<file path="config.mk">
export PLATFORM = asap7
export DESIGN_NAME = divider_flat
export DESIGN_NICKNAME = d
export VERILOG_FILES = /design/src/rtl/divider_pkg.sv /design/src/rtl/divider_if.sv /design/src/rtl/divider.sv /design/src/flat_wrapper.sv
export SDC_FILE = /design/constraint.sdc
export NUM_CORES = 1
export LEC_CHECK = 0
export BUFFER_PORTS_ARGS = -buffer_cell BUFx2_ASAP7_75t_R
export CAP_MARGIN = 20
export CORE_ASPECT_RATIO = 1.2
export CORE_MARGIN = 2
export CORE_UTILIZATION = 45
export CORNER = WC
export CTS_BUF_LIST = BUFx8_ASAP7_75t_R
export CTS_CLUSTER_SIZE = 12
export DETAILED_ROUTE_END_ITERATION = 6
export GPL_TIMING_DRIVEN = 0
export PLACE_DENSITY = 0.69
export SETUP_SLACK_MARGIN = 40.0
export SLEW_MARGIN = 20
export SYNTH_ARGS = -nofsm -noshare
export SYNTH_HDL_FRONTEND = slang
export SYNTH_SLANG_ARGS = --single-unit
</file>
<file path="constraint.sdc">
# times in ps, capacitances in fF
create_clock -name clk -period 1370 [get_ports clk]
set_clock_uncertainty 10 [all_clocks]
set_input_delay 137 -clock clk [delete_from_list [all_inputs] [get_ports clk]]
set_output_delay 137 -clock clk [all_outputs]
set_load 5 [all_outputs]
</file>
<file path="src/rtl/divider_pkg.sv">
// -----------------------------------------------------------------------------
// divider_pkg
//   Shared types for the execution unit's divide path.
//   - div_state_e     : states of the multi-cycle restoring divider
//   - alu_operation_e : ALU operation codes; the sequencer maps ALU_OP_DIV and
//                       ALU_OP_DIVU onto the divider's start/signed_op inputs
//   - WORD_BITS/BYTE_BITS : quotient widths for word (32/16) and byte (16/8) divides
// -----------------------------------------------------------------------------
package divider_pkg;

    typedef enum logic [2:0] {
        IDLE,
        PREP,
        ITER,
        FIXUP,
        WAIT,
        DONE
    } div_state_e;

    typedef enum logic [3:0] {
        ALU_OP_ADD,
        ALU_OP_SUB,
        ALU_OP_AND,
        ALU_OP_OR,
        ALU_OP_XOR,
        ALU_OP_MUL,
        ALU_OP_MULU,
        ALU_OP_DIV,
        ALU_OP_DIVU
    } alu_operation_e;

    localparam int unsigned WORD_BITS = 16;
    localparam int unsigned BYTE_BITS = 8;

endpackage

</file>
<file path="src/rtl/divider_if.sv">
// -----------------------------------------------------------------------------
// divider_if
//   Request/result bundle between the sequencer (master) and the divider (slave).
//   Request : start, signed_op, wide, dividend[31:0], divisor[15:0]
//   Result  : busy, done, div_error, quotient[15:0], remainder[15:0]
// -----------------------------------------------------------------------------
interface divider_if;
    import divider_pkg::*;

    logic        start;
    logic        signed_op;
    logic        wide;
    logic [31:0] dividend;
    logic [15:0] divisor;
    logic        busy;
    logic        done;
    logic        div_error;
    logic [15:0] quotient;
    logic [15:0] remainder;

    modport master (
        output start, signed_op, wide, dividend, divisor,
        input  busy, done, div_error, quotient, remainder
    );

    modport slave (
        input  start, signed_op, wide, dividend, divisor,
        output busy, done, div_error, quotient, remainder
    );

endinterface

</file>
<file path="src/rtl/divider.sv">
// -----------------------------------------------------------------------------
// divider
//   Multi-cycle restoring divider for V30 DIVU/DIV, byte (16/8) and word (32/16).
//   The divide runs on magnitudes; signs are re-applied in FIXUP. A divide
//   exception (zero divisor or quotient out of range) is reported on div_error
//   together with done, leaving quotient/remainder at their previous values.
//   Ports:
//     clk    : core clock, rising edge
//     reset  : synchronous, active-high
//     bus    : divider_if.slave (start, signed_op, wide, dividend, divisor ->
//              busy, done, div_error, quotient, remainder)
//   Parameter:
//     EXTRA_CYCLES : wait cycles inserted between FIXUP and DONE
// -----------------------------------------------------------------------------
module divider
    import divider_pkg::*;
#(
    parameter int unsigned EXTRA_CYCLES = 0
) (
    input  logic     clk,
    input  logic     reset,
    divider_if.slave bus
);

    localparam int unsigned WAIT_W = (EXTRA_CYCLES > 1) ? $clog2(EXTRA_CYCLES + 1) : 1;

    function automatic logic [7:0] neg8(input logic [7:0] x);
        return ~x + 8'd1;
    endfunction

    function automatic logic [15:0] neg16(input logic [15:0] x);
        return ~x + 16'd1;
    endfunction

    function automatic logic [31:0] neg32(input logic [31:0] x);
        return ~x + 32'd1;
    endfunction

    div_state_e        state_q, state_d;

    // Operands latched on acceptance
    logic [31:0]       dvd_q;
    logic [15:0]       dvs_q;
    logic              signed_q;
    logic              wide_q;

    // Iteration state
    logic [15:0]       r_q;
    logic [15:0]       q_q;
    logic [15:0]       dvs_mag_q;
    logic              quo_neg_q;
    logic              rem_neg_q;
    logic [4:0]        cnt_q;
    logic [WAIT_W-1:0] wait_q;

    // Results held across the optional WAIT padding
    logic [15:0]       pend_quo_q;
    logic [15:0]       pend_rem_q;
    logic              pend_err_q;

    // Visible results
    logic [15:0]       quo_q;
    logic [15:0]       rem_q;
    logic              err_q;

    // PREP: operand magnitudes and the early overflow test
    logic              dvd_neg, dvs_neg;
    logic [31:0]       dvd_mag;
    logic [15:0]       dvs_mag, mag_hi, mag_lo;
    logic              prep_err;

    always_comb begin
        dvd_neg = signed_q & (wide_q ? dvd_q[31] : dvd_q[15]);
        dvs_neg = signed_q & (wide_q ? dvs_q[15] : dvs_q[7]);
        if (wide_q) begin
            dvd_mag = dvd_neg ? neg32(dvd_q) : dvd_q;
            dvs_mag = dvs_neg ? neg16(dvs_q) : dvs_q;
            mag_hi  = dvd_mag[31:16];
            mag_lo  = dvd_mag[15:0];
        end else begin
            dvd_mag = {16'h0, (dvd_neg ? neg16(dvd_q[15:0]) : dvd_q[15:0])};
            dvs_mag = {8'h0, (dvs_neg ? neg8(dvs_q[7:0]) : dvs_q[7:0])};
            mag_hi  = {8'h0, dvd_mag[15:8]};
            mag_lo  = {8'h0, dvd_mag[7:0]};
        end
        // A high half at or above the divisor cannot give an N-bit quotient.
        prep_err = (dvs_mag == 16'h0) || (mag_hi >= dvs_mag);
    end

    // ITER: one restoring step. R stays below the divisor, so the shifted
    // value fits N+1 bits and bit 16 of the difference is the borrow.
    logic [16:0]       r_sh, r_diff;
    logic              r_ge;

    always_comb begin
        r_sh   = {r_q, (wide_q ? q_q[15] : q_q[7])};
        r_diff = r_sh - {1'b0, dvs_mag_q};
        r_ge   = ~r_diff[16];
    end

    // FIXUP: re-apply signs and check the signed quotient range
    logic [15:0]       q_mag, q_half, q_signed, r_signed, quo_res, rem_res;
    logic              fix_err;

    always_comb begin
        q_mag    = wide_q ? q_q : {8'h0, q_q[7:0]};
        q_half   = wide_q ? 16'h8000 : 16'h0080;
        q_signed = quo_neg_q ? neg16(q_mag) : q_mag;
        r_signed = rem_neg_q ? neg16(r_q) : r_q;
        quo_res  = wide_q ? q_signed : {8'h0, q_signed[7:0]};
        rem_res  = wide_q ? r_signed : {8'h0, r_signed[7:0]};
        // Negative results may reach -2^(N-1); positive ones stop at 2^(N-1)-1.
        fix_err  = signed_q && (quo_neg_q ? (q_mag > q_half) : (q_mag >= q_half));
    end

    // State register
    always_ff @(posedge clk) begin
        if (reset) begin
            state_q <= IDLE;
        end else begin
            state_q <= state_d;
        end
    end

    // Next-state logic
    always_comb begin
        state_d = state_q;
        case (state_q)
            IDLE:    if (bus.start) state_d = PREP;
            PREP:    state_d = prep_err ? DONE : ITER;
            ITER:    if (cnt_q == 5'd1) state_d = FIXUP;
            FIXUP:   state_d = (EXTRA_CYCLES > 0) ? WAIT : DONE;
            WAIT:    if (wait_q == WAIT_W'(1)) state_d = DONE;
            DONE:    state_d = IDLE;
            default: state_d = IDLE;
        endcase
    end

    // Outputs
    always_comb begin
        bus.busy      = (state_q != IDLE);
        bus.done      = (state_q == DONE);
        bus.div_error = err_q;
        bus.quotient  = quo_q;
        bus.remainder = rem_q;
    end

    // Datapath registers (no reset: always loaded before use)
    always_ff @(posedge clk) begin
        case (state_q)
            IDLE: begin
                if (bus.start) begin
                    dvd_q    <= bus.dividend;
                    dvs_q    <= bus.divisor;
                    signed_q <= bus.signed_op;
                    wide_q   <= bus.wide;
                end
            end
            PREP: begin
                r_q       <= mag_hi;
                q_q       <= mag_lo;
                dvs_mag_q <= dvs_mag;
                quo_neg_q <= dvd_neg ^ dvs_neg;
                rem_neg_q <= dvd_neg;
                cnt_q     <= 5'(wide_q ? WORD_BITS : BYTE_BITS);
            end
            ITER: begin
                r_q   <= r_ge ? r_diff[15:0] : r_sh[15:0];
                q_q   <= {q_q[14:0], r_ge};
                cnt_q <= cnt_q - 5'd1;
            end
            FIXUP: begin
                pend_quo_q <= quo_res;
                pend_rem_q <= rem_res;
                pend_err_q <= fix_err;
                wait_q     <= WAIT_W'(EXTRA_CYCLES);
            end
            WAIT: begin
                wait_q <= wait_q - WAIT_W'(1);
            end
            default: ;
        endcase
    end

    // Result registers update only on entry to DONE; an error leaves the
    // previous quotient/remainder in place.
    always_ff @(posedge clk) begin
        if (reset) begin
            quo_q <= 16'h0;
            rem_q <= 16'h0;
            err_q <= 1'b0;
        end else if (state_d == DONE) begin
            case (state_q)
                PREP: begin
                    err_q <= 1'b1;
                end
                FIXUP: begin
                    err_q <= fix_err;
                    if (!fix_err) begin
                        quo_q <= quo_res;
                        rem_q <= rem_res;
                    end
                end
                WAIT: begin
                    err_q <= pend_err_q;
                    if (!pend_err_q) begin
                        quo_q <= pend_quo_q;
                        rem_q <= pend_rem_q;
                    end
                end
                default: ;
            endcase
        end
    end

endmodule

</file>
<file path="src/flat_wrapper.sv">
// flat-port wrapper written by rule: the top's interface ports become plain ports
module divider_flat import divider_pkg::*;
#(
    parameter int unsigned EXTRA_CYCLES = 0
)
  (clk, reset, bus_start, bus_signed_op, bus_wide, bus_dividend, bus_divisor, bus_busy, bus_done, bus_div_error, bus_quotient, bus_remainder);
  divider_if bus_i ();
  input  logic clk;
  input  logic reset;
  input wire logic [$bits(bus_i.start)-1:0] bus_start;
  input wire logic [$bits(bus_i.signed_op)-1:0] bus_signed_op;
  input wire logic [$bits(bus_i.wide)-1:0] bus_wide;
  input wire logic [$bits(bus_i.dividend)-1:0] bus_dividend;
  input wire logic [$bits(bus_i.divisor)-1:0] bus_divisor;
  output wire logic [$bits(bus_i.busy)-1:0] bus_busy;
  output wire logic [$bits(bus_i.done)-1:0] bus_done;
  output wire logic [$bits(bus_i.div_error)-1:0] bus_div_error;
  output wire logic [$bits(bus_i.quotient)-1:0] bus_quotient;
  output wire logic [$bits(bus_i.remainder)-1:0] bus_remainder;
  assign bus_i.start = bus_start;
  assign bus_i.signed_op = bus_signed_op;
  assign bus_i.wide = bus_wide;
  assign bus_i.dividend = bus_dividend;
  assign bus_i.divisor = bus_divisor;
  assign bus_busy = bus_i.busy;
  assign bus_done = bus_i.done;
  assign bus_div_error = bus_i.div_error;
  assign bus_quotient = bus_i.quotient;
  assign bus_remainder = bus_i.remainder;
  divider #(.EXTRA_CYCLES(EXTRA_CYCLES)) u_core (.clk(clk), .reset(reset), .bus(bus_i));
endmodule
</file>
## Word level (Yosys, flattened, before mapping)

Index checks and enable logic that the tools add are counted.

| storage, ports and cells | value |
|---|---|
| register bits | 175 |
| input port bits | 53 |
| output and inout bits | 35 |
| word-level logic and storage cells | 95 |

| operators by class | value |
|---|---|
| add/subtract/negate cells | 9 |
| order comparisons | 3 |
| equal/unequal tests | 9 |
| multiplexer cells | 35 |
| bitwise gates (word level) | 10 |
| reductions and logical operators | 11 |

Operators with widths:

| operator | count |
|---|---|
| 2-to-1 mux 16 bit | 16 |
| case mux 16 bit (2 select lines) | 4 |
| adder 16 x 1 -> 16 bit (second input constant) | 4 |
| NOT 16 bit | 4 |
| adder 32 x 1 -> 32 bit (second input constant) | 1 |
| >= comparator 16 bit | 2 |
| 2-to-1 mux 32 bit | 1 |
| NOT 32 bit | 1 |
| subtractor 17 x 16 -> 17 bit | 1 |
| greater-than comparator 16 bit | 1 |
| zero test 16 bit | 1 |
| case mux 3 bit (5 select lines) | 1 |
| 2-to-1 mux 3 bit | 4 |
| case mux 5 bit (2 select lines) | 1 |
| equality test 3 bit (second input constant) | 3 |
| adder 8 x 1 -> 8 bit (second input constant) | 1 |
| 2-to-1 mux 8 bit | 1 |
| NOT 8 bit | 1 |
| equality test 3 x 2 -> 1 bit (second input constant) | 2 |
| nonzero test 3 bit | 2 |
| equality test 5 x 1 -> 1 bit (second input constant) | 1 |
| 2-to-1 mux 5 bit | 1 |
| subtractor 5 x 1 -> 5 bit (second input constant) | 1 |
| 2-to-1 mux 1 bit | 4 |
| other kinds (14) | 18 |

## Depth between registers and ports, before layout

Gate-level depths: netlist of run 1.

| logic depth | value |
|---|---|
| word-level depth | 10 |
| depth in mapped cells | 18 |
| depth with buffers taken out | 16 |

## Least setup slack after synthesis of run 1

Ideal clock, no wire load.

| timing | value |
|---|---|
| path type | register -> register |
| start point | reg u_core.wide_q |
| end point | reg u_core.r_q[8] |
| arrival | 796.6 ps |
| path slack | 533.7 ps |
| stages on the path, launching flop included | 19 |
| path buffers | 2 |
| clock period less this slack | 836.3 ps |
| cell sequence | DFFHQNx1 > BUFx6f > AND2x2 > AOI21x1 > OA211x2 > NOR2x1 > FAx1 > INVx1 > MAJx2 > MAJx2 > AOI22x1 > OA21x2 > AO221x1 > AO21x1 > AND4x1 > BUFx2 > NOR2x1 > XNOR2x2 > OA222x2 |

| between the ends | value |
|---|---|
| word-level cells in the longest chain between the ends | 5 |

RTL lines:

| item | RTL line | source |
|---|---|---|
| from (decl) | divider.sv:45 | `logic wide_q;` |
| from (signal assigned) | divider.sv:156 | `wide_q <= bus.wide;` |
| parallel branches: the longest is 4 deep, another holds subtractor 17 x 16 -> 17 bit | - |  |
| case mux 16 bit (2 select lines) (*) | divider.sv:150 | `case (state_q)` |
| to (signal assigned) | divider.sv:160 | `r_q <= mag_hi;` |
| to (signal assigned) | divider.sv:168 | `r_q <= r_ge ? r_diff[15:0] : r_sh[15:0];` |
| to (decl) | divider.sv:48 | `logic [15:0] r_q;` |

Mark *: on every way between the ends.
A chain may end at the register's enable or synchronous reset.

## Worst setup path after layout of run 1

| timing | value |
|---|---|
| start point | reg u_core.r_q[0] |
| end point | reg u_core.r_q[9] |

| between the ends | value |
|---|---|
| word-level cells in the longest chain between the ends | 3 |

RTL lines:

| item | RTL line | source |
|---|---|---|
| subtractor 17 x 16 -> 17 bit | divider.sv:97 | `r_diff = r_sh - {1'b0, dvs_mag_q};` |
| 2-to-1 mux 16 bit | divider.sv:168 |  |
| case mux 16 bit (2 select lines) | divider.sv:150 |  |

No other way between the ends.

==> flow_results.xml, run 1 <==
<?xml version="1.0" encoding="UTF-8"?>
<metrics>
  <group name="min_path">
    <metric name="worst_hold_path_type" unit="">in2reg</metric>
  </group>
  <group name="global_route">
    <metric name="grt_usage" unit="%">7.90</metric>
    <metric name="grt_remaining_overflow" unit="">0</metric>
    <metric name="largest_net_degree_at_the_start_of_global_routing" unit="">17</metric>
    <metric name="grt_pass1_vias" unit="">10500</metric>
    <metric name="grt_pass1_wl" unit="µm">5460</metric>
  </group>
  <group name="routing">
    <metric name="m3_length" unit="µm">1790</metric>
    <metric name="m2Wirelength" unit="µm">1400</metric>
    <metric name="routed_wire_length_per_instance" unit="µm">2.30</metric>
    <metric name="detail_route.wirelength" unit="µm">3510</metric>
    <metric name="drc" unit="">0</metric>
    <metric name="firstDrtPassIters" unit="">4</metric>
    <metric name="drtIter0Drc" unit="">283</metric>
    <metric name="number_of_vias_per_cell" unit="">7.46</metric>
    <metric name="m4_length" unit="µm">249</metric>
    <metric name="final_antenna_net_count" unit="">0</metric>
    <metric name="vias" unit="">11400</metric>
  </group>
  <group name="finish">
    <metric name="nNetsFinal" unit="">1416</metric>
    <metric name="flow.area_growth_from_synthesis" unit="%">9.12</metric>
    <metric name="ratio_of_cells_with_drive_above_1_in_the_final_layout" unit="%">37.4</metric>
    <metric name="antenna_cells_inserted" unit="">0</metric>
  </group>
  <group name="sta">
    <metric name="min_period_over_period" unit="%">67.2</metric>
    <metric name="final_hold_violating_endpoints" unit="">0</metric>
    <metric name="post-route-worst-setup-slack" unit="ps">450</metric>
    <metric name="worst_slew_pin_slew" unit="ps">119</metric>
    <metric name="holdWs" unit="ps">63.2</metric>
    <metric name="timing.final.setup_violations" unit="">0</metric>
    <metric name="rsz0062_at_grt" unit="">no</metric>
    <metric name="max_slew_margin" unit="%">62.9</metric>
    <metric name="timing.final.crit_period" unit="ps">920</metric>
    <metric name="maxClockFrequency" unit="GHz">1.09</metric>
    <metric name="maxSlewViolCount" unit="">0</metric>
    <metric name="setup_tns" unit="ps">0</metric>
  </group>
  <group name="setup_path">
    <metric name="critPathArrivalTime" unit="ps">982</metric>
    <metric name="worst-setup-path-type" unit="">reg2reg</metric>
    <metric name="worst_setup_path_end_kind" unit="">register</metric>
    <metric name="crit_fanout" unit="">10</metric>
    <metric name="worst_setup_slack_for_register_to_register_paths" unit="ps">450</metric>
    <metric name="worstPathRequired" unit="ps">1431</metric>
    <metric name="startpoint_type" unit="">register</metric>
  </group>
  <group name="die">
    <metric name="row_count" unit="">76</metric>
    <metric name="die-height" unit="µm">24.8</metric>
    <metric name="io_pins" unit="">88</metric>
    <metric name="floorplan.initialDensity" unit="%">45.8</metric>
    <metric name="dieArea" unit="µm²">530</metric>
    <metric name="placeableCoreArea" unit="µm²">355</metric>
    <metric name="floorplan.die.width" unit="µm">21.3</metric>
  </group>
  <group name="placed_design">
    <metric name="globalplace.congestion" unit="">0.578</metric>
    <metric name="dp_hpwl" unit="µm">2810</metric>
    <metric name="port_buffers" unit="">86</metric>
    <metric name="pre_cts_slack" unit="ps">463</metric>
  </group>
  <group name="flow_run">
    <metric name="maxCapViolations" unit="">0</metric>
  </group>
  <group name="logic_synthesis">
    <metric name="synth.cells.most_frequent" unit="">DFFHQNx1, AO21x1, NOR2x1, INVx1, BUFx2</metric>
    <metric name="synthesis.yosys.warnings" unit="">1</metric>
    <metric name="synth_cell_types" unit="">46</metric>
    <metric name="ys_seq_area_share" unit="%">31.4</metric>
    <metric name="synth_flop_cell" unit="">DFFHQNx1</metric>
    <metric name="yosys_register_bits" unit="">175</metric>
    <metric name="async_flop_share" unit="%">0</metric>
    <metric name="synth_area_leaders" unit="">DFFHQNx1, AO21x1, XNOR2x2</metric>
    <metric name="post_synth.cell_area_avg" unit="µm²">0.129</metric>
    <metric name="yosys.cell_count.top_type" unit="">DFFHQNx1</metric>
    <metric name="netlist_area_before_placement" unit="µm²">163</metric>
    <metric name="yosys_top_cell_area_share" unit="%">31.4</metric>
    <metric name="postSynthCellCount" unit="">1256</metric>
    <metric name="yosys.area.top_type" unit="">DFFHQNx1</metric>
    <metric name="synth_nets" unit="">1311</metric>
  </group>
  <group name="clock_tree">
    <metric name="cts.reportedPaths.clkPinSlew" unit="ps">28</metric>
    <metric name="number_of_gates_resized_after_cts" unit="">0</metric>
    <metric name="clkLatencyLatePin" unit="ps">94</metric>
    <metric name="clock-sinks" unit="">175</metric>
    <metric name="clock_tree_root_buffer_cell" unit="">BUFx8</metric>
    <metric name="ctsHtreeMaxLevel" unit="">4</metric>
    <metric name="cts_hold_buffers" unit="">0</metric>
    <metric name="cts.repair_timing.setup_buffer_count" unit="">0</metric>
    <metric name="cts_tree" unit="">done</metric>
    <metric name="cts-root-to-sink-buffers" unit="">2</metric>
    <metric name="cts-buffers-inserted" unit="">17</metric>
  </group>
  <group name="status">
    <metric name="outcome" unit="">finished, final reports clean</metric>
  </group>
  <group name="power_and_ir_drop">
    <metric name="power.ir.vdd_worst" unit="mV">1.51</metric>
    <metric name="power.static_leakage" unit="µW">2.03</metric>
    <metric name="power.density" unit="mW/mm²">5460</metric>
  </group>
</metrics>
## worst paths after layout
path	from	endpoint	cells after the start
setup / recovery	u_core.r_q[0]$_DFFE_PP_	u_core.r_q[9]$_DFFE_PP_	17
setup reg to reg	u_core.r_q[0]$_DFFE_PP_	u_core.r_q[9]$_DFFE_PP_	17
hold reg to reg	u_core.pend_rem_q[15]$_DFFE_PP_	u_core.pend_rem_q[15]$_DFFE_PP_	1
hold / removal	bus_dividend[3]	u_core.dvd_q[3]$_DFFE_PP_	2
## final cells by class
cell class	count	area, µm²
multi-input cells	885	99.7
repair buffers	86	6.27
flip-flops and latches	175	51.0
inverters	99	4.39
clock inverters	14	0.962
plain buffers	97	7.44
well taps	152	4.43
fillers	1871	177
clock buffers	18	3.15
## metrics by stage
stage               cell area (µm²)  instances  util (%)  total power, µW
global route                    177       1526      50.0             1000
floorplan                       163       1256         -              812
CTS                             177       1526      50.0              968
finish                          177       1526      50.0              968
global placement                173       1494      48.9              885
detailed placement              173       1494      48.9              890
## power by group
| part | switching, µW | total (µW) | internal (µW) |
|---|---|---|---|
| Sequential | 51.9 | 273 | 220 |
| Clock | 43.1 | 80.8 | 37.7 |
| Combinational | 295 | 615 | 318 |
## kinds of logic (layout without fill, tap and decap cells)
kind of cell / after synthesis / in the layout / share of synthesized area (%)
and+or+nand+nor: 392 / 392 / 22.5
AOI/OAI and AO/OA: 378 / 378 / 27.7
buffers and inverters: 196 / 314 / 7.28
DFF: 175 / 175 / 31.4
xor gates and xnor gates: 100 / 100 / 9.88
adders and majority gates: 15 / 15 / 1.30
## critical path: stages, from the launching register on
cell and delay, ps:
DFFHQNx1 123, INVx1 68, AO22x1 61, AND2x2 37
NOR2x1 23, FAx1 47, INVx1 27, MAJx2 46
MAJx2 50, AOI22x1 39, OA21x2 51, AO221x1 37
AO21x1 30, AND4x1 47, BUFx2 65, NOR2x1 36
XNOR2x2 49, OA222x2 48
## sequential cells by signal, summed over array words and instances (netlist names)
register              flops
u_core.dvs_q             16
u_core.bus.remainder     16
u_core.dvs_mag_q         16
u_core.rem_neg_q          1
u_core.dvd_q             32
u_core.quo_neg_q          1
u_core.pend_err_q         1
u_core.bus.quotient      16
u_core.q_q               16
u_core.bus.div_error      1
u_core.cnt_q              5
u_core.state_q            3
u_core.pend_rem_q        16
u_core.wait_q             1
u_core.pend_quo_q        16
u_core.wide_q             1
u_core.signed_q           1
u_core.r_q               16
## layout by cell type (no fill, tap or decap), types with 5 or more instances in the layout
cell / instances
AO211x2: 6
NOR2x1: 112
OA22x2: 6
BUFx3: 5
OR2x2: 16
MAJx2: 13
AO21x1: 149
OAI21x1: 31
OA222x2: 5
AND5x1: 11
INVx3: 5
OAI22x1: 11
BUFx2: 174
AOI211x1: 39
INVx1: 103
AND4x1: 30
NAND2x1: 44
OR3x1: 56
BUFx8: 18
XNOR2x2: 73
AOI21x1: 18
OA21x2: 31
AO22x1: 5
DFFHQNx1: 175
XOR2x2: 26
AO31x2: 5
AND2x2: 57
AOI221x1: 7
AND3x1: 47
OA211x2: 53
## metal layers
| metal | global-route usage, % | vias up | share of wire [%] |
|---|---|---|---|
| M7 | 0 | - | 0 |
| M6 | 0 | 0 | 0 |
| M5 | 1.48 | 0 | 1.7 |
| M4 | 2.05 | 59 | 7.1 |
| M3 | 16.9 | 474 | 51 |
| M2 | 17.6 | 6269 | 40 |
| M1 | - | 4584 | - |
Note: power is estimated with default switching activity, not from simulation.
==> run 2, diff against run 1 <==
Settings changed: ABC_AREA set to 1, PLACE_DENSITY 0.69 to 0.72.
Clock period 1370 ps to 777 ps, I/O delays scaled along.
==> run 2 against run 1 <==
  * Setup slack worse by 390 ps
  * Critical path depth is 2 higher
  * Die area rose by 4.2%
  * Synthesized area grew 5.1%
  * Cell area up 9.8%
  * Cell count rose by 19%
  * Utilization increased by 2.2 points
  * Non-clock buffer count grew 51
  * Critical endpoint is now u_core.bus.div_error$_SDFFE_PP0P_
==> flow_results.xml, run 2 <==
<?xml version="1.0" encoding="UTF-8"?>
<metrics>
  <group name="status">
    <metric name="outcome" unit="">finished, final reports clean</metric>
  </group>
  <group name="clock_tree">
    <metric name="cts.reportedPaths.clkPinSlew" unit="ps">32</metric>
    <metric name="ctsHtreeMaxLevel" unit="">4</metric>
    <metric name="cts-root-to-sink-buffers" unit="">2</metric>
    <metric name="clock_tree_root_buffer_cell" unit="">BUFx8</metric>
    <metric name="cts-buffers-inserted" unit="">17</metric>
    <metric name="clock-sinks" unit="">175</metric>
    <metric name="clkLatencyLatePin" unit="ps">97</metric>
    <metric name="cts_tree" unit="">done</metric>
  </group>
  <group name="setup_path">
    <metric name="reg2reg_depth" unit="">19</metric>
    <metric name="critical_path.reg2reg.endpoint" unit="">u_core.bus.div_error$_SDFFE_PP0P_</metric>
    <metric name="worst_setup_path_end_kind" unit="">register</metric>
    <metric name="crit_path_end" unit="">u_core.bus.div_error$_SDFFE_PP0P_</metric>
    <metric name="worstPathRequired" unit="ps">841</metric>
    <metric name="crit_fanout" unit="">10</metric>
    <metric name="critPathArrivalTime" unit="ps">778</metric>
    <metric name="worst_setup_slack_for_register_to_register_paths" unit="ps">63</metric>
    <metric name="crit_cells" unit="">19</metric>
    <metric name="cp_common_cell" unit="">AOI21x1</metric>
    <metric name="worst_setup_path_startpoint" unit="">u_core.wide_q$_DFFE_PP_</metric>
    <metric name="startpoint_type" unit="">register</metric>
    <metric name="worst-setup-path-type" unit="">reg2reg</metric>
    <metric name="r2r-start" unit="">u_core.wide_q$_DFFE_PP_</metric>
    <metric name="critical_path.slowest_cell" unit="">DFFHQNx1</metric>
    <metric name="timing.critical_path.slowest_cell_delay" unit="ps">83</metric>
    <metric name="timing.critical_path.buf_inv" unit="">6</metric>
    <metric name="cpLargestDelayFamily" unit="">compound AO/OA/AOI/OAI gates</metric>
    <metric name="cp_cell_instances" unit="">BUFx6f, BUFx2, INVx3, BUFx12f, OA21x2, NAND2x2, BUFx12f, AO21x1, XOR2x2, INVx2, AOI21x1, NOR2x1, NOR2x1, NAND2x1, OAI21x1, NAND2x1, AOI21x1, AOI21x1, AOI21x1</metric>
  </group>
  <group name="sta">
    <metric name="timing.final.setup_violations" unit="">0</metric>
    <metric name="worst_slew_pin_slew" unit="ps">179</metric>
    <metric name="min_period_over_period" unit="%">91.9</metric>
    <metric name="timing.final.crit_period" unit="ps">714</metric>
    <metric name="rsz0062_at_grt" unit="">yes</metric>
    <metric name="max_slew_margin" unit="%">44.1</metric>
    <metric name="maxClockFrequency" unit="GHz">1.40</metric>
    <metric name="maxSlewViolCount" unit="">0</metric>
    <metric name="holdWs" unit="ps">18.0</metric>
    <metric name="final_hold_violating_endpoints" unit="">0</metric>
  </group>
  <group name="min_path">
    <metric name="worst_hold_path_type" unit="">in2reg</metric>
  </group>
  <group name="flow_run">
    <metric name="maxCapViolations" unit="">0</metric>
  </group>
  <group name="die">
    <metric name="floorplan.initialDensity" unit="%">45.8</metric>
    <metric name="placeableCoreArea" unit="µm²">373</metric>
    <metric name="die-height" unit="µm">25.3</metric>
    <metric name="dieArea" unit="µm²">552</metric>
    <metric name="floorplan.die.width" unit="µm">21.8</metric>
    <metric name="io_pins" unit="">88</metric>
    <metric name="row_count" unit="">78</metric>
  </group>
  <group name="global_route">
    <metric name="grt_pass1_wl" unit="µm">5620</metric>
    <metric name="grt_pass1_vias" unit="">11300</metric>
    <metric name="grt_usage" unit="%">7.66</metric>
    <metric name="largest_net_degree_at_the_start_of_global_routing" unit="">20</metric>
    <metric name="grt_remaining_overflow" unit="">0</metric>
  </group>
  <group name="finish">
    <metric name="finalCoreUtilization" unit="%">52.2</metric>
    <metric name="ratio_of_cells_with_drive_above_1_in_the_final_layout" unit="%">29.9</metric>
    <metric name="nNetsFinal" unit="">1700</metric>
    <metric name="antenna_cells_inserted" unit="">0</metric>
    <metric name="mostFrequentLayoutCell" unit="">BUFx2</metric>
    <metric name="largest_register_ff_count" unit="">32</metric>
    <metric name="regMostFlops" unit="">u_core.dvd_q</metric>
    <metric name="finalNonFillerCells" unit="">1814</metric>
    <metric name="mostFrequentLayoutCells" unit="">BUFx2, AO21x1, NOR2x1, INVx1, DFFHQNx1</metric>
    <metric name="n_fill_cell" unit="">1907</metric>
    <metric name="flow.area_growth_from_synthesis" unit="%">14.0</metric>
  </group>
  <group name="logic_synthesis">
    <metric name="yosys_top_cell_area_share" unit="%">29.9</metric>
    <metric name="synthesis.yosys.warnings" unit="">1</metric>
    <metric name="ys_seq_area_share" unit="%">29.9</metric>
    <metric name="netlist_area_before_placement" unit="µm²">171</metric>
    <metric name="post_synth.cell_area_avg" unit="µm²">0.117</metric>
    <metric name="postSynthCellCount" unit="">1464</metric>
    <metric name="synth_area_leaders" unit="">DFFHQNx1, AO21x1, NOR2x1</metric>
    <metric name="yosys.cell_count.top_type" unit="">AO21x1</metric>
    <metric name="synth_cell_types" unit="">42</metric>
    <metric name="synth_flop_cell" unit="">DFFHQNx1</metric>
    <metric name="synth.cells.most_frequent" unit="">AO21x1, NOR2x1, INVx1, DFFHQNx1, NAND2x1</metric>
    <metric name="yosys.area.top_type" unit="">DFFHQNx1</metric>
    <metric name="async_flop_share" unit="%">0</metric>
    <metric name="yosys_register_bits" unit="">175</metric>
    <metric name="synth_nets" unit="">1519</metric>
  </group>
  <group name="routing">
    <metric name="detail_route.wirelength" unit="µm">3530</metric>
    <metric name="vias" unit="">12100</metric>
    <metric name="drtIter0Drc" unit="">245</metric>
    <metric name="m3_length" unit="µm">1810</metric>
    <metric name="drc" unit="">0</metric>
    <metric name="number_of_vias_per_cell" unit="">6.69</metric>
    <metric name="final_antenna_net_count" unit="">0</metric>
    <metric name="firstDrtPassIters" unit="">5</metric>
    <metric name="m2Wirelength" unit="µm">1430</metric>
    <metric name="routed_wire_length_per_instance" unit="µm">1.94</metric>
    <metric name="m4_length" unit="µm">227</metric>
  </group>
  <group name="placed_design">
    <metric name="port_buffers" unit="">87</metric>
    <metric name="globalplace.congestion" unit="">0.581</metric>
    <metric name="place.detailed.instances" unit="">1707</metric>
    <metric name="dp_hpwl" unit="µm">2860</metric>
  </group>
</metrics>
## run 2: cell count changes after synthesis, sizes merged, moves of 41 or more
cell,delta
XNOR2,-53
OA211,-52
NAND2,+94
OAI21,+60
INV,+85
OR3,-41
AOI21,+101
NOR2,+74
## run 2: timing repair
item / CTS / global route
resized for setup: 7 / 9
setup endpoints to repair: 17 / 19
setup buffers: 8 / 16
cloned: 0 / 1
hold endpoints to repair: 40 / 10
hold buffers: 40 / 10
pin swaps: 3 / 13
## run 2: cell type report
class                   count  area, µm²  share of cell area (%)
clock buffers              18       3.15                    1.62
flip-flops and latches    175       51.0                    26.2
clock inverters            14       3.76                    1.93
inverters                 184       8.22                    4.22
plain buffers              72       6.25                    3.21
multi-input cells        1033        106                    54.4
repair buffers            162       11.9                    6.12
well taps                 156       4.55                    2.34
## run 2: cell families after synthesis
group                    share of synthesized area [%]
AO/OA/AOI/OAI                                     29.2
XOR/XNOR                                          5.46
adder cells (fa/ha/maj)                          0.393
buffers and inverters                             8.33
flip-flops                                        29.9
AND/OR/NAND/NOR                                   26.8
## run 2: metal layers
metal	vias to the layer above	part of all wire [%]	global-route usage (%)
M7	-	0	0
M6	0	0	0
M5	0	1.8	1.52
M4	50	6.4	1.79
M3	450	51	16.5
M2	6537	41	17.0
M1	5093	-	-
## run 2: how the worst min path moves through the flow
stage,from,slack [ps],cells past startpoint,end
global route,reset,15,3,u_core.bus.quotient[0]$_SDFFE_PP0P_
floorplan,u_core.bus.div_error$_SDFFE_PP0P_,66,1,u_core.bus.div_error$_SDFFE_PP0P_
CTS,bus_dividend[17],0.07,2,u_core.dvd_q[17]$_DFFE_PP_
global placement,u_core.bus.div_error$_SDFFE_PP0P_,72,1,u_core.bus.div_error$_SDFFE_PP0P_
finish,reset,18,3,u_core.bus.quotient[0]$_SDFFE_PP0P_
detailed placement,u_core.bus.div_error$_SDFFE_PP0P_,72,1,u_core.bus.div_error$_SDFFE_PP0P_
## run 2: worst min-delay path: cells and delay by family
kind                   cells  cell delay (ps)
buffers and inverters      1               29
AO/OA/AOI/OAI              2               39
## run 2: through the flow
step                      cell area, µm²  setup slack, ps  setup TNS [ps]
after global routing                 195             33.4               0
final                                195             63.2               0
after floorplan                      171             64.8               0
after CTS                            192             43.1               0
after global placement               182            -2.15           -5.45
after detailed placement             182            -6.65           -47.2
Power of run 2 is not shown: default switching activity piles up to over one toggle a cycle in this logic, so the estimate is an artifact.
==> run 3, diff against run 2 <==
Settings changed: HOLD_SLACK_MARGIN set to 6.0, PLACE_DENSITY 0.72 to 0.69.
Clock period 777 ps to 815 ps, I/O delays scaled along.
==> run 3 against run 2 <==
  * Register-to-register slack better by 8 ps
  * Critical path depth is 1 higher
  * Clock-buffer cell count shrank 1
  * Non-clock buffer count is 22 lower
  * First-iteration DRC count shrank 6.5%
  * Critical path type unchanged
==> flow_results.xml, run 3 (synthesis results as in run 2) <==
<?xml version="1.0" encoding="UTF-8"?>
<metrics>
  <group name="placed_design">
    <metric name="port_buffers" unit="">87</metric>
    <metric name="globalplace.congestion" unit="">0.567</metric>
    <metric name="dp_hpwl" unit="µm">2880</metric>
  </group>
  <group name="finish">
    <metric name="nNetsFinal" unit="">1678</metric>
    <metric name="largest_register_ff_count" unit="">32</metric>
    <metric name="n_fill_cell" unit="">1955</metric>
    <metric name="mostFrequentLayoutCell" unit="">BUFx2</metric>
    <metric name="flow.area_growth_from_synthesis" unit="%">12.5</metric>
    <metric name="antenna_cells_inserted" unit="">0</metric>
    <metric name="mostFrequentLayoutCells" unit="">BUFx2, AO21x1, NOR2x1, INVx1, DFFHQNx1</metric>
    <metric name="total_area_of_multi_input_combinational_cells" unit="µm²">106</metric>
    <metric name="regMostFlops" unit="">u_core.dvd_q</metric>
    <metric name="ratio_of_cells_with_drive_above_1_in_the_final_layout" unit="%">28.6</metric>
    <metric name="register_area" unit="µm²">51.0</metric>
  </group>
  <group name="die">
    <metric name="row_count" unit="">78</metric>
    <metric name="placeableCoreArea" unit="µm²">373</metric>
    <metric name="io_pins" unit="">88</metric>
    <metric name="dieArea" unit="µm²">552</metric>
    <metric name="floorplan.initialDensity" unit="%">45.8</metric>
    <metric name="die-height" unit="µm">25.3</metric>
    <metric name="floorplan.die.width" unit="µm">21.8</metric>
  </group>
  <group name="setup_path">
    <metric name="worstPathRequired" unit="ps">894</metric>
    <metric name="timing.critical_path.buf_inv" unit="">3</metric>
    <metric name="reg2reg_depth" unit="">20</metric>
    <metric name="critPathArrivalTime" unit="ps">823</metric>
    <metric name="worst-setup-path-type" unit="">reg2reg</metric>
    <metric name="crit_fanout" unit="">10</metric>
    <metric name="r2r-start" unit="">u_core.wide_q$_DFFE_PP_</metric>
    <metric name="critical_path.reg2reg.endpoint" unit="">u_core.r_q[0]$_DFFE_PP_</metric>
    <metric name="critical_path.slowest_cell" unit="">DFFHQNx1</metric>
    <metric name="startpoint_type" unit="">register</metric>
    <metric name="timing.critical_path.slowest_cell_delay" unit="ps">83</metric>
    <metric name="worst_setup_path_end_kind" unit="">register</metric>
    <metric name="cpLargestDelayFamily" unit="">compound AO/OA/AOI/OAI gates</metric>
    <metric name="cp_cell_instances" unit="">BUFx6f, NAND2x1, OA21x2, NOR2x1, OAI21x1, INVx1, FAx1, NAND2x1, NAND2x1, NAND2x1, OAI21x1, OAI21x1, OAI21x1, AOI21x1, OAI21x1, XOR2x2, BUFx3, NAND2x1, XNOR2x2, AO21x1</metric>
    <metric name="worst_setup_slack_for_register_to_register_paths" unit="ps">71</metric>
  </group>
  <group name="min_path">
    <metric name="worst_hold_path_type" unit="">in2reg</metric>
    <metric name="worst_hold_path.endpoint" unit="">u_core.bus.quotient[1]$_SDFFE_PP0P_</metric>
    <metric name="timing.hold.worst.start" unit="">reset</metric>
    <metric name="worstHoldPathCells" unit="">3</metric>
  </group>
  <group name="clock_tree">
    <metric name="cts-buffers-inserted" unit="">17</metric>
    <metric name="cts.reportedPaths.clkPinSlew" unit="ps">32</metric>
    <metric name="clock_tree_root_buffer_cell" unit="">BUFx8</metric>
    <metric name="cts_tree" unit="">done</metric>
    <metric name="clock-sinks" unit="">175</metric>
    <metric name="cts-root-to-sink-buffers" unit="">2</metric>
    <metric name="clkLatencyLatePin" unit="ps">96</metric>
    <metric name="ctsHtreeMaxLevel" unit="">4</metric>
  </group>
  <group name="sta">
    <metric name="setup_tns" unit="ps">0</metric>
    <metric name="timing.final.crit_period" unit="ps">744</metric>
    <metric name="final_hold_violating_endpoints" unit="">0</metric>
    <metric name="maxClockFrequency" unit="GHz">1.34</metric>
    <metric name="worst_slew_pin_slew" unit="ps">176</metric>
    <metric name="max_slew_margin" unit="%">44.9</metric>
    <metric name="maxSlewViolCount" unit="">0</metric>
    <metric name="rsz0062_at_grt" unit="">no</metric>
    <metric name="min_period_over_period" unit="%">91.3</metric>
    <metric name="timing.final.setup_violations" unit="">0</metric>
  </group>
  <group name="routing">
    <metric name="m4_length" unit="µm">216</metric>
    <metric name="m3_length" unit="µm">1800</metric>
    <metric name="number_of_vias_per_cell" unit="">6.74</metric>
    <metric name="detail_route.wirelength" unit="µm">3540</metric>
    <metric name="routed_wire_length_per_instance" unit="µm">1.97</metric>
    <metric name="drc" unit="">0</metric>
    <metric name="m2Wirelength" unit="µm">1460</metric>
    <metric name="vias" unit="">12100</metric>
    <metric name="final_antenna_net_count" unit="">0</metric>
    <metric name="firstDrtPassIters" unit="">4</metric>
    <metric name="drtIter0Drc" unit="">229</metric>
  </group>
  <group name="global_route">
    <metric name="grt_pass1_wl" unit="µm">5670</metric>
    <metric name="grt_usage" unit="%">7.75</metric>
    <metric name="grt_remaining_overflow" unit="">0</metric>
    <metric name="largest_net_degree_at_the_start_of_global_routing" unit="">19</metric>
    <metric name="grt_pass1_vias" unit="">11200</metric>
  </group>
  <group name="status">
    <metric name="outcome" unit="">finished, final reports clean</metric>
  </group>
  <group name="flow_run">
    <metric name="maxCapViolations" unit="">0</metric>
  </group>
</metrics>
run 3: how the worst max path moves through the flow:
stage                                        from                  endpoint  slack [ps]  depth (start not counted)
after floorplan           u_core.r_q[0]$_DFFE_PP_   u_core.r_q[1]$_DFFE_PP_         103                         19
after global placement    u_core.r_q[0]$_DFFE_PP_   u_core.r_q[6]$_DFFE_PP_          35                         19
after detailed placement  u_core.r_q[0]$_DFFE_PP_   u_core.r_q[6]$_DFFE_PP_          32                         19
after CTS                 u_core.r_q[0]$_DFFE_PP_  u_core.r_q[14]$_DFFE_PP_          49                         19
after global routing      u_core.wide_q$_DFFE_PP_   u_core.r_q[6]$_DFFE_PP_          42                         20
final                     u_core.wide_q$_DFFE_PP_   u_core.r_q[0]$_DFFE_PP_          71                         20
run 3: cell type report:
class                   count  share of cell area [%]
clock buffers              17                    1.55
multi-input cells        1033                    55.0
inverters                 184                    4.27
plain buffers              72                    3.16
repair buffers            140                    5.35
flip-flops and latches    175                    26.6
clock inverters            14                    1.79
well taps                 156                    2.37
run 3: metrics by stage:
stage          std cells  utilization (%)  cell area, µm²  hold WS (ps)  setup slack [ps]
6_report            1791             51.5             192          22.6              71.0
2_1_floorplan       1464                -             171          65.9               103
4_1_cts             1788             51.4             192          19.1              48.9
5_1_grt             1791             51.5             192          17.8              42.0
3_5_place_dp        1707             48.7             182          72.9              31.9
3_3_place_gp        1707             48.7             182          71.1              34.7
run 3: per-layer routing:
layer  global-route usage (%)  up-vias  part of all wire, %
M7                          0        -                    0
M6                          0        0                    0
M5                       1.48        2                  1.8
M4                       1.74       49                  6.1
M3                       16.7      409                   51
M2                       17.4     6560                   41
M1                          -     5049                    -
run 3: repair_timing:
item | in CTS | in global routing
hold buffers | 50 | 0
setup buffers | 0 | 3
endpoints found under the setup margin | 12 | 16
pin swaps | 0 | 1
endpoints found under the hold margin | 50 | 0
gates resized for setup | 1 | 3
run 3: tightest hold or removal path, delay by kind of cell:
kind,cells,cell delay [ps]
compound gates,2,39
buf+inv,1,30
Power of run 3 is left out for the same reason.
